## src/rtl/fifo_wr_arbiter.sv

```systemverilog
// Round-robin arbiter sharing one FIFO write port among N_REQ valid/ready producers.
// Each grant lasts until req_last, BURST beats, or the owner withdraws valid.
module fifo_wr_arbiter #(
   parameter int unsigned N_REQ   = 4,
   parameter int unsigned N_REQ_l = $clog2(N_REQ),
   parameter int unsigned WIDTH   = 8,
   parameter int unsigned BURST   = 4
) (
   input  logic                   clock,
   input  logic                   reset_n,
   input  logic [N_REQ-1:0]       req_valid,
   input  logic [N_REQ-1:0]       req_last,
   input  logic [N_REQ*WIDTH-1:0] req_data,
   output logic [N_REQ-1:0]       req_ready,
   output logic [N_REQ-1:0]       grant,
   output logic                   busy,
   output logic                   fifo_wr,
   output logic [WIDTH-1:0]       fifo_din,
   input  logic                   fifo_full
);

   localparam int unsigned CntW = $clog2(BURST) + 1;

   localparam logic [0:0] StIdle  = 1'b0;
   localparam logic [0:0] StGrant = 1'b1;

   localparam logic [N_REQ_l-1:0] PtrRst  = N_REQ_l'(N_REQ - 1);
   localparam logic [CntW-1:0]    LastCnt = CntW'(BURST - 1);

   logic [0:0]         state_q, state_d;
   logic [N_REQ-1:0]   grant_q, grant_d;
   logic [N_REQ_l-1:0] gidx_q, gidx_d;
   logic [N_REQ_l-1:0] ptr_q, ptr_d;
   logic [CntW-1:0]    cnt_q, cnt_d;

   logic               sel_found;
   logic [N_REQ_l-1:0] sel_idx;
   logic [N_REQ_l-1:0] cand;
   logic [WIDTH-1:0]   sel_data;
   logic               in_grant;
   logic               beat;

   // Scan from farthest to nearest so the first valid bit after ptr wins.
   always_comb begin
      sel_found = 1'b0;
      sel_idx   = '0;
      cand      = '0;
      for (int k = int'(N_REQ); k >= 1; k--) begin
         cand = N_REQ_l'((int'(ptr_q) + k) % int'(N_REQ));
         if (req_valid[cand]) begin
            sel_found = 1'b1;
            sel_idx   = cand;
         end
      end
   end

   always_comb begin
      sel_data = '0;
      for (int i = 0; i < int'(N_REQ); i++) begin
         if (gidx_q == N_REQ_l'(i)) begin
            sel_data = req_data[i*WIDTH +: WIDTH];
         end
      end
   end

   assign in_grant  = (state_q == StGrant);
   assign beat      = in_grant & req_valid[gidx_q] & ~fifo_full;
   assign fifo_wr   = beat;
   assign req_ready = grant_q & {N_REQ{beat}};
   assign fifo_din  = in_grant ? sel_data : '0;
   assign grant     = grant_q;
   assign busy      = in_grant;

   always_comb begin
      state_d = state_q;
      grant_d = grant_q;
      gidx_d  = gidx_q;
      ptr_d   = ptr_q;
      cnt_d   = cnt_q;
      case (state_q)
         StIdle: begin
            if (sel_found) begin
               state_d          = StGrant;
               gidx_d           = sel_idx;
               grant_d          = '0;
               grant_d[sel_idx] = 1'b1;
               cnt_d            = '0;
            end
         end
         StGrant: begin
            if (!req_valid[gidx_q]) begin
               state_d = StIdle;
               ptr_d   = gidx_q;
               grant_d = '0;
            end else if (beat) begin
               cnt_d = cnt_q + CntW'(1);
               if (req_last[gidx_q] || (cnt_q == LastCnt)) begin
                  state_d = StIdle;
                  ptr_d   = gidx_q;
                  grant_d = '0;
               end
            end
         end
         default: begin
            state_d = StIdle;
            grant_d = '0;
         end
      endcase
   end

   always_ff @(posedge clock or negedge reset_n) begin
      if (!reset_n) begin
         state_q <= StIdle;
         grant_q <= '0;
         gidx_q  <= '0;
         ptr_q   <= PtrRst;
         cnt_q   <= '0;
      end else begin
         state_q <= state_d;
         grant_q <= grant_d;
         gidx_q  <= gidx_d;
         ptr_q   <= ptr_d;
         cnt_q   <= cnt_d;
      end
   end

endmodule

```

## config.mk

```make
export PLATFORM = ihp-sg13g2
export DESIGN_NAME = fifo_wr_arbiter
export DESIGN_NICKNAME = d
export VERILOG_FILES = /design/src/rtl/fifo_wr_arbiter.sv
export SDC_FILE = /design/constraint.sdc
export NUM_CORES = 1
export LEC_CHECK = 0
export ABC_AREA = 1
export BUFFER_PORTS_ARGS = -buffer_cell sg13g2_buf_2
export CORE_MARGIN = 20
export CORE_UTILIZATION = 41
export CTS_CLUSTER_SIZE = 4
export DETAILED_ROUTE_END_ITERATION = 8
export GPL_TIMING_DRIVEN = 1
export PLACE_DENSITY_LB_ADDON = 0.2
export RECOVER_POWER = 50
export REMOVE_ABC_BUFFERS = 1
export SYNTH_ARGS = -nofsm -noshare
export SYNTH_HDL_FRONTEND = slang
export SYNTH_SLANG_ARGS = --single-unit
export TNS_END_PERCENT = 5
```

## constraint.sdc

```tcl
create_clock -name clock -period 1.2 [get_ports clock]
set_clock_uncertainty 0.15 [all_clocks]
set_input_delay 0 -clock clock [delete_from_list [all_inputs] [get_ports clock]]
set_output_delay 0 -clock clock [all_outputs]
set_load 0.05 [all_outputs]
```

==> results.txt, run 1 <==
----------------------------------------------------
[Logic synthesis]
  Number of cells produced by synthesis ... roughly 140
  Synth Area per Inst ... ~12 sq um
  Number of flip-flops and latches in the synthesized netlist ... 12
  Post-synth design cell area ... between 1500 and 2000 sq um
  Cell variety after synth ... 18
  Proportion of synthesized chip area in sequential cells ... roughly a third
  Yosys warning total ... 1

[STA]
  Setup repair after global routing missed its margin ... true
  Slew at the pin closest to its max-slew limit ... between 0.2 and 0.3 ns
  Worst hold slack ... 0.05912 ns
  Post-route clock period utilization ... 105.8%
  Shortest clock period the worst path allows after layout ... 1.270 ns
  Minimum setup slack in the final design ... -0.06969 ns
  Finish-stage setup viols ... 22
  Total count of hold-check failures in the final report ... 0
  Max-fanout violation count ... 0
  Count of pins over their slew limit ... 0
  Worst-case headroom to the max-slew limit ... 89.99%
  Max Freq ... 787.6 MHz

[Routing]
  Routed length per instance ... 22.70 um
  DR vias/cell ... 5.498
  Final wirelength ... 5471 um
  Routed length on Metal2 ... 2580 um
  Remaining design rule violation count ... 0
  Count of antenna-violating nets left after detailed routing ... 0
  Detailed router's first-iteration violation count ... 88
  Sum of Metal4 wire segment lengths after detailed routing ... 156 um
  Via count ... 1325
  DR WL Metal3 ... 2734 um
  DRT Pass-1 Iters ... 4

[Clocking]
  CTS buffer count ... 3
  Clock sink total ... 12
  Maximum buffer depth of the clock tree ... 2
  H-tree levels ... 1
  CTS tree ... built
  Clock latency reported for the late side of the worst-skew pair ... around 0.17 ns
  Clock slew at reported path FFs ... approximately 0.070 ns
  Root Buffer Master ... buf_2

[Die]
  Site row count ... 16
  DIE WIDTH ... 104.3 um
  Boundary pin count ... 61
  Chip Height ... between 100 and 150 um
  TAP cells ... 0
  Initial core utilization ... between 40% and 50%
  Placeable core area ... 3861 sq um
  Die Outline Area ... 10880 sq um

[Run]
  Max-cap violation count ... 0

[GRT]
  Overall overflow remaining after global route ... 0
  Global-route wire length before repair ... between 8000 and 9000 um
  Global router's overall resource usage ... under 10%
  Pin count of the biggest net entering global routing ... 9
  Number of antenna violations at the first check in global routing ... 0
  Vias in the first global route ... 1379

[Setup path]
  Type of destination of the critical path ... primary output
  Worst Setup Start Kind ... register
  Destination of the worst register-to-register timing path ... grant[1]
  Data arrival, critical path ... around 1.1 ns
  Worst-path maximum fanout ... 5
  Number of cells traversed by the worst register-to-register path ... 10
  Critical path data required time ... 1.05 ns
  Critical path type ... register to primary output
  Worst flop-to-flop path startpoint ... ptr_q[0]
  Worst reg2reg setup slack ... -0.07 ns

[Power and ir drop]
  Leakage component of the power ... roughly 90 nW
  Share of power burned in registers ... 29.7%
  Internal cell power ... approximately 0.0016 W
  Switching share of power ... 48.00%
  Power share of the combinational group ... roughly two thirds
  Power Density ... 1142 nW/um^2
  Share of power burned in the clock network ... 4.5%
  Switching power ... between 0.001 and 0.0015 W
  Worst-case vdd ir drop ... 36.41 mV

[Cells and area]
  Sequential cell area ... 593.3 sq um
  Area occupied by multi-input gates ... 1051 sq um
  Core occupancy in the finished layout ... just under 70%
  Fraction of layout instances using a drive strength above 1 ... 37.76%
  Fill cell total of the finished layout ... 208
  Commonest cells after routing, fill and taps aside ... buf_2, buf_1, nand2_1
  Final layout net count ... 286
  Cell Count, Final, Fillers Out ... 241
  Antenna diodes ... 0
  Commonest non-fill, non-tap cell in the layout ... buf_2
  Post-synthesis to final-layout area growth ... 56.36%

[Place]
  Port Buf Inserts ... 60
  Routability Congestion ... between 0.5 and 0.6
  DP HPWL ... 4553 um
  DP Cell Count ... 228

[Hold path]
  Startpoint of the worst hold path ... fifo_full
  Number of cells on the worst hold path ... 6
  Endpoint with the worst hold slack ... busy
  Class of the most critical hold timing path ... input port to register

[Status]
  Failing checks ... setup timing
  Run status ... finished, violations left

----------------------------------------------------
worst max-delay path by stage:
| stage | cells after the start | end | startpoint | slack [ns] |
|---|---|---|---|---|
| 2_1_floorplan | 7 | cnt_q[2] | gidx_q[1] | -0.23 |
| 3_3_place_gp | 9 | grant[0] | ptr_q[0] | -0.05 |
| 3_5_place_dp | 9 | grant[1] | ptr_q[0] | -0.16 |
| 4_1_cts | 9 | req_ready[1] | gidx_q[0] | -0.06 |
| 5_1_grt | 10 | grant[3] | ptr_q[0] | -0.17 |
| 6_report | 9 | req_ready[1] | gidx_q[0] | -0.07 |
Yosys cell counts:
master | count | share of area, %
nor2b_2 | 1 | 0.75
nand2_2 | 2 | 1.3
a21oi_1 | 18 | 9.6
nor2_1 | 10 | 4.3
inv_2 | 1 | 0.43
nor2b_1 | 8 | 4.3
o21ai_1 | 7 | 3.7
inv_1 | 17 | 5.5
a21o_1 | 2 | 1.5
nand3_1 | 5 | 2.7
dfrbpq_1 | 12 | 35
nand2_1 | 34 | 15
xnor2_1 | 1 | 0.86
buf_4 | 1 | 0.86
nor2_2 | 2 | 1.3
a22oi_1 | 18 | 12
nand2b_1 | 3 | 1.6
inv_4 | 1 | 0.64
metrics by stage:
step / setup WS [ns] / setup TNS [ns] / cell area (sq um) / total power [W]
global route: -0.1695 / -3.052 / 2653 / 0.003243
floorplan: -0.2282 / -0.9327 / 1682 / 0.002032
global placement: -0.05439 / -0.2944 / 2415 / 0.002580
detailed placement: -0.1594 / -0.9563 / 2415 / 0.002646
CTS: -0.06320 / -0.5900 / 2629 / 0.002956
finish: -0.06969 / -0.9142 / 2653 / 0.003029
registers in the layout, summed over array words and instances, names as in the netlist:
signal / count
busy: 1
grant: 4
cnt_q: 3
gidx_q: 2
ptr_q: 2
power by group through the flow:
stage,combinational (W),clock [W],sequential [W]
floorplan,0.00106,0,0.000975
global placement,0.00170,0,0.000884
detailed placement,0.00175,0,0.000893
CTS,0.00193,0.000136,0.000890
global route,0.00218,0.000151,0.000911
finish,0.00200,0.000135,0.000899
cells by family after synthesis:
kind of cell	Yosys count	share of synthesized area (%)
DFF	12	34.67
AOI/OAI and AO/OA	45	26.39
xor gates and xnor gates	1	0.8560
buffers and inverters	20	7.383
and+or+nand+nor	65	30.71
final cells by class:
class	instances	area share, %
Multi-Input combinational cell	111	39.60
Clock buffer	3	1.026
Sequential cell	12	22.37
Inverter	19	4.309
Timing Repair Buffer	96	32.69
layer usage:
metal,track usage [%],up-vias,share of wire (%)
Metal3,11.55,36,50
Metal2,16.84,599,47
Metal5,0,-,0
Metal4,0.2716,0,2.9
Metal1,-,690,-
repair_timing:
action	4_1_cts	5_1_grt
endpoints found under the hold margin	4	0
gates resized for setup	23	10
hold buffers	1	0
setup buffers	9	0
pin swaps	5	2
endpoints found under the setup margin	24	24
worst max-delay path, cell delays in order, from the launching register on:
cell and delay (ns):
dfrbpq_2 0.23, buf_2 0.09, nor2b_2 0.06, a22oi_1 0.07, nand2_2 0.05, nand3_1 0.10, buf_2 0.11, buf_1 0.07
nor2b_2 0.06, buf_8 0.09
Note: power is estimated with default switching activity, not from simulation.
==> run 2: changes to the inputs <==
--- a/config.mk
+++ b/config.mk
@@ -18,4 +18,4 @@
 export SYNTH_ARGS = -nofsm -noshare
 export SYNTH_HDL_FRONTEND = slang
 export SYNTH_SLANG_ARGS = --single-unit
-export TNS_END_PERCENT = 5
+export TNS_END_PERCENT = 30
==> results.txt, run 2 (synthesized netlist as in run 1, its figures left out) <==
----------------------------------------------------
[Setup path]
  Destination of the worst register-to-register timing path ... cnt_q[1] (was grant[1])
  Worst Setup Start Kind ... register (unchanged)
  Number of cells traversed by the worst register-to-register path ... 10 (unchanged)
  Worst flop-to-flop path startpoint ... gidx_q[0] (was ptr_q[0])
  Worst-path maximum fanout ... 5 (unchanged)
  Worst reg2reg setup slack ... -0.07 ns (about the same)
  Critical path data required time ... 1.05 ns (about the same)
  Type of destination of the critical path ... primary output (unchanged)
  Critical path type ... register to primary output (unchanged)
  Data arrival, critical path ... 1.12 ns (about the same)

[Power and ir drop]
  Switching share of power ... 48.30% (was 48.00%)
  Share of power burned in the clock network ... 4.3% (was 4.5%)
  Worst-case vdd ir drop ... 39.46 mV (was 36.41 mV)
  Power Density ... 1152 nW/um^2 (was 1142 nW/um^2)
  Power, Total ... 0.003119 W (was 0.003029 W)
  Internal cell power ... 0.001612 W (was 0.001575 W)
  Switching power ... 0.001507 W (was 0.001454 W)
  Leakage component of the power ... 92.98 nW (was 92.68 nW)
  Share of power burned in registers ... 29.0% (was 29.7%)
  Power share of the combinational group ... 66.7% (was 65.9%)

[Cells and area]
  Post-synthesis to final-layout area growth ... 59.57% (was 56.36%)
  Cell Count, Final, Fillers Out ... 242 (was 241)
  Fraction of layout instances using a drive strength above 1 ... 42.15% (was 37.76%)
  Flip-flop count of the largest register, all copies and words added ... 4 (unchanged)
  Final layout net count ... 287 (was 286)
  Fill cell total of the finished layout ... 193 (was 208)
  Commonest non-fill, non-tap cell in the layout ... buf_2 (unchanged)
  Commonest cells after routing, fill and taps aside ... buf_2, buf_1, nand2_1 (unchanged)
  Antenna diodes ... 0 (unchanged)

[Die]
  Boundary pin count ... 61 (unchanged)
  Site row count ... 16 (unchanged)
  Placeable core area ... 3861 sq um (unchanged)
  Chip Height ... 104.3 um (unchanged)
  TAP cells ... 0 (unchanged)
  Initial core utilization ... 43.94% (unchanged)
  Die Outline Area ... 10880 sq um (unchanged)
  DIE WIDTH ... 104.3 um (unchanged)

[GRT]
  Number of antenna violations at the first check in global routing ... 0 (unchanged)
  Pin count of the biggest net entering global routing ... 9 (unchanged)
  Overall overflow remaining after global route ... 0 (unchanged)
  Global-route wire length before repair ... 8870 um (was 8582 um)
  GRT Metal3 Usage ... 11.75% (was 11.55%)
  Global router's overall resource usage ... 7.221% (was 6.989%)
  Vias in the first global route ... 1393 (was 1379)
  Metal2 Track Usage GR ... 17.66% (was 16.84%)
  Layer carrying the most global-route usage ... Metal2 (unchanged)
  Metal4 routing resource usage after global routing ... 0.2716% (unchanged)

[STA]
  Max Freq ... 785.1 MHz (was 787.6 MHz)
  Worst-case headroom to the max-slew limit ... 90.29% (was 89.99%)
  Setup repair after global routing missed its margin ... true (unchanged)
  Finish-stage setup viols ... 22 (unchanged)
  Count of pins over their slew limit ... 0 (unchanged)
  Max-fanout violation count ... 0 (unchanged)
  Post-route clock period utilization ... 106.1% (was 105.8%)
  Minimum setup slack in the final design ... -0.07374 ns (was -0.06969 ns)
  Shortest clock period the worst path allows after layout ... 1.274 ns (was 1.270 ns)
  Setup TNS after final layout ... -0.9307 ns (was -0.9142 ns)
  Slew at the pin closest to its max-slew limit ... 0.2434 ns (was 0.2511 ns)
  Total count of hold-check failures in the final report ... 0 (unchanged)

[Routing]
  Count of antenna-violating nets left after detailed routing ... 0 (unchanged)
  DR vias/cell ... 5.512 (was 5.498)
  Detailed router's first-iteration violation count ... 105 (was 88)
  DRT Pass-1 Iters ... 4 (unchanged)
  Via count ... 1334 (was 1325)
  Routed length per instance ... 23.16 um (was 22.70 um)
  Final wirelength ... 5604 um (was 5471 um)
  Remaining design rule violation count ... 0 (unchanged)

[Hold path]
  Number of cells on the worst hold path ... 6 (unchanged)
  Endpoint with the worst hold slack ... busy (unchanged)
  Startpoint of the worst hold path ... fifo_full (unchanged)
  Class of the most critical hold timing path ... input port to register (unchanged)

[Clocking]
  Maximum buffer depth of the clock tree ... 2 (unchanged)
  Clock latency reported for the late side of the worst-skew pair ... 0.17 ns (about the same)
  CTS buffer count ... 3 (unchanged)
  CTS tree ... built (unchanged)
  Clock sink total ... 12 (unchanged)
  Root Buffer Master ... buf_2 (unchanged)
  H-tree levels ... 1 (unchanged)
  Clock slew at reported path FFs ... 0.07 ns (about the same)

[Place]
  Routability Congestion ... 0.5930 (unchanged)
  Port Buf Inserts ... 60 (unchanged)
  DP HPWL ... 4553 um (unchanged)
  DP Cell Count ... 228 (unchanged)
  Post-Place Setup Slack ... -0.1594 ns (unchanged)

[Run]
  Max-cap violation count ... 0 (unchanged)

[Status]
  Run status ... finished, violations left (unchanged)
  Failing checks ... setup timing (unchanged)

----------------------------------------------------
-- run 2: how the worst max path moves through the flow --
| stage | endpoint | from | cells after the start | slack, ns |
|---|---|---|---|---|
| 6_report | req_ready[1] | gidx_q[0] | 9 | -0.07 |
| 5_1_grt | cnt_q[1] | gidx_q[0] | 10 | -0.16 |
| 4_1_cts | req_ready[1] | gidx_q[0] | 9 | -0.06 |
| 3_5_place_dp | grant[1] | ptr_q[0] | 9 | -0.16 |
| 3_3_place_gp | grant[0] | ptr_q[0] | 9 | -0.05 |
| 2_1_floorplan | cnt_q[2] | gidx_q[1] | 7 | -0.23 |
-- run 2: timing repair --
action,in CTS,in global routing
resized for setup,32,14
gates cloned,0,0
endpoints found under the setup margin,24,24
hold buffers,1,0
setup buffers,10,0
pin swaps,12,5
endpoints found under the hold margin,4,0
-- run 2: power by group through the flow --
| stage | clock [W] | combinational, W | sequential, W |
|---|---|---|---|
| floorplan | 0 | 0.00106 | 0.000975 |
| global placement | 0 | 0.00170 | 0.000884 |
| detailed placement | 0 | 0.00175 | 0.000893 |
| CTS | 0.000136 | 0.00199 | 0.000894 |
| global route | 0.000151 | 0.00227 | 0.000916 |
| finish | 0.000134 | 0.00208 | 0.000903 |
-- run 2: through the flow --
| step | hold WS [ns] | cell area, sq um | util (%) |
|---|---|---|---|
| final | 0.04373 | 2707 | 70.11 |
| after global routing | 0.04783 | 2707 | 70.11 |
| after CTS | 0.04450 | 2669 | 69.13 |
| after detailed placement | 0.06489 | 2415 | 62.55 |
| after global placement | 0.05748 | 2415 | 62.55 |
| after floorplan | -0.05299 | 1682 | - |
-- run 2: cell type report --
type / instances / area, sq um / area share [%]
clock buffers: 3 / 27.22 / 1.005
inverters: 19 / 119.8 / 4.424
multi-input cells: 111 / 1078 / 39.81
flip-flops and latches: 12 / 593.3 / 21.92
repair buffers: 97 / 889.1 / 32.84
-- run 2: metal layers --
metal	up-vias	wire length [um]
Metal3	40	2776
Metal5	-	0
Metal2	601	2607
Metal1	693	-
Metal4	0	220
-- run 2: critical path, stage by stage (launching register included) --
cell	delay, ns
dfrbpq_2	0.23
buf_2	0.09
nor2b_2	0.06
a22oi_1	0.08
nand2_2	0.05
nand3_1	0.10
buf_2	0.11
buf_1	0.07
nor2b_2	0.06
buf_8	0.09
==> run 3: changes to the inputs <==
--- a/config.mk
+++ b/config.mk
@@ -6,11 +6,11 @@
 export NUM_CORES = 1
 export LEC_CHECK = 0
 export ABC_AREA = 1
-export BUFFER_PORTS_ARGS = -buffer_cell sg13g2_buf_2
-export CORE_MARGIN = 20
-export CORE_UTILIZATION = 41
+export CORE_AREA = 20 20 83 86
 export CTS_CLUSTER_SIZE = 4
 export DETAILED_ROUTE_END_ITERATION = 8
+export DIE_AREA = 0 0 103 106
+export DONT_BUFFER_PORTS = 1
 export GPL_TIMING_DRIVEN = 1
 export PLACE_DENSITY_LB_ADDON = 0.2
 export RECOVER_POWER = 50
==> results.txt, run 3 (synthesized netlist as in run 1, its figures left out) <==
----------------------------------------------------
[STA]
  Max-fanout violation count ... 0 (unchanged)
  Shortest clock period the worst path allows after layout ... 1.307 ns (was 1.274 ns)
  Setup repair after global routing missed its margin ... true (unchanged)
  Max Freq ... 765.1 MHz (was 785.1 MHz)
  Count of pins over their slew limit ... 0 (unchanged)
  Slew at the pin closest to its max-slew limit ... 0.2600 ns (was 0.2434 ns)
  Setup TNS after final layout ... -0.9836 ns (was -0.9307 ns)
  Worst-case headroom to the max-slew limit ... 89.63% (was 90.29%)
  Total count of hold-check failures in the final report ... 0 (unchanged)
  Minimum setup slack in the final design ... -0.1070 ns (was -0.07374 ns)
  Finish-stage setup viols ... 16 (was 22)
  Post-route clock period utilization ... 108.9% (was 106.1%)

[Cells and area]
  Commonest cells after routing, fill and taps aside ... buf_1, nand2_1, a22oi_1 (was buf_2, buf_1, nand2_1)
  Antenna diodes ... 0 (unchanged)
  Cell Count, Final, Fillers Out ... 199 (was 242)
  Fraction of layout instances using a drive strength above 1 ... 38.19% (was 42.15%)
  Core occupancy in the finished layout ... 65.05% (was 70.11%)
  Flip-flop count of the largest register, all copies and words added ... 4 (unchanged)
  Commonest non-fill, non-tap cell in the layout ... buf_1 (was buf_2)
  Design Area, Final ... 2455 sq um (was 2707 sq um)
  Post-synthesis to final-layout area growth ... 44.71% (was 59.57%)
  Final layout net count ... 244 (was 287)

[Routing]
  DR WL Metal3 ... 2567 um (was 2776 um)
  Via count ... 1159 (was 1334)
  Count of antenna-violating nets left after detailed routing ... 0 (unchanged)
  Detailed router's first-iteration violation count ... 80 (was 105)
  Routed length on Metal2 ... 2538 um (was 2607 um)
  DR vias/cell ... 5.824 (was 5.512)
  Sum of Metal4 wire segment lengths after detailed routing ... 155 um (was 220 um)
  DRT Pass-1 Iters ... 4 (unchanged)
  Remaining design rule violation count ... 0 (unchanged)
  Final wirelength ... 5261 um (was 5604 um)
  Routed length per instance ... 26.44 um (was 23.16 um)

[Setup path]
  Worst Setup Start Kind ... register (unchanged)
  Critical path data required time ... 1.11 ns (was 1.05 ns)
  Data arrival, critical path ... 1.22 ns (was 1.12 ns)
  Type of destination of the critical path ... register (was primary output)
  Worst-path maximum fanout ... 6 (was 5)
  Number of cells traversed by the worst register-to-register path ... 9 (was 10)
  Critical path type ... register to register (was register to primary output)

[Place]
  Cell Area, Placed ... 2097 sq um (was 2415 sq um)
  DP HPWL ... 4281 um (was 4553 um)
  Port Buf Inserts ... 0 (was 60)
  DP Cell Count ... 184 (was 228)
  Routability Congestion ... 0.6431 (was 0.5930)

[Die]
  DIE WIDTH ... 103 um (was 104.3 um)
  Chip Height ... 106 um (was 104.3 um)
  TAP cells ... 0 (unchanged)
  Boundary pin count ... 61 (unchanged)
  Initial core utilization ... 44.95% (was 43.94%)
  Placeable core area ... 3774 sq um (was 3861 sq um)
  Site row count ... 16 (unchanged)
  Die Outline Area ... 10920 sq um (was 10880 sq um)

[Clocking]
  Root Buffer Master ... buf_2 (unchanged)
  Clock latency reported for the late side of the worst-skew pair ... 0.17 ns (about the same)
  CTS tree ... built (unchanged)
  Clock sink total ... 12 (unchanged)
  CTS buffer count ... 3 (unchanged)
  H-tree levels ... 1 (unchanged)
  Maximum buffer depth of the clock tree ... 2 (unchanged)
  Clock slew at reported path FFs ... 0.08 ns (was 0.07 ns)

[Power and ir drop]
  Leakage component of the power ... 102.8 nW (was 92.98 nW)
  Worst-case vdd ir drop ... 15.81 mV (was 39.46 mV)
  Power Density ... 1323 nW/um^2 (was 1152 nW/um^2)

[GRT]
  Overall overflow remaining after global route ... 0 (unchanged)
  Global router's overall resource usage ... 6.772% (was 7.221%)
  Vias in the first global route ... 1194 (was 1393)
  Global-route wire length before repair ... 8157 um (was 8870 um)
  Pin count of the biggest net entering global routing ... 13 (was 9)
  Number of antenna violations at the first check in global routing ... 0 (unchanged)

[Run]
  Max-cap violation count ... 0 (unchanged)

[Hold path]
  Class of the most critical hold timing path ... input port to register (unchanged)
  Number of cells on the worst hold path ... 6 (unchanged)

[Status]
  Run status ... finished, violations left (unchanged)
  Failing checks ... setup timing (unchanged)

----------------------------------------------------
run 3: worst max-delay path, cell delays in order, from the launching register on:
cell,delay [ns]
dfrbpq_2,0.25
buf_8,0.09
xnor2_1,0.12
nor2b_2,0.16
nor2_2,0.04
nand2_2,0.04
nand3_1,0.13
a21oi_2,0.11
nand2_1,0.07
nand2_1,0.03
run 3: repair_timing:
action | in CTS | in global routing
gates resized for setup | 36 | 21
pin swaps | 10 | 11
hold buffers | 2 | 0
hold endpoints to repair | 13 | 0
setup buffers | 7 | 2
setup endpoints to repair | 23 | 25
run 3: routing by layer:
layer   up-vias  global-route usage (%)  part of all wire, %
Metal5        -                       0                    0
Metal4        0                  0.3678                  2.9
Metal3       29                   10.43                   49
Metal2      528                   17.38                   48
Metal1      602                       -                    -
run 3: per-stage QoR:
stage	hold slack [ns]	setup WS, ns	power (W)
final	0.003340	-0.1070	0.003247
after global routing	0.05081	-0.1940	0.003462
after CTS	0.004541	-0.05676	0.003066
after detailed placement	-0.04538	-0.1221	0.002694
after global placement	-0.04766	-0.06030	0.002612
after floorplan	-0.05299	-0.2282	0.002032
run 3: layout make-up:
class | instances | area, sq um
inverters | 19 | 119.8
fillers | 195 | 1319
multi-input cells | 111 | 1110
repair buffers | 54 | 602.4
clock buffers | 3 | 27.22
flip-flops and latches | 12 | 595.1
run 3: report_power, final:
part           internal, W  switching (W)
Combinational     0.000880        0.00131
Clock            0.0000504      0.0000873
Sequential        0.000793       0.000131
run 3: final timing paths:
kind	from	endpoint	slack (ns)
worst max-delay path	ptr_q[0]	grant[3]	-0.11
worst min-delay path	req_last[1]	busy	0.003
worst max register to register	ptr_q[0]	grant[3]	-0.11
worst min register to register	grant[3]	grant[3]	0.17
max in group asynchronous	reset_n	busy	0.44
min in group asynchronous	reset_n	gidx_q[0]	0.30
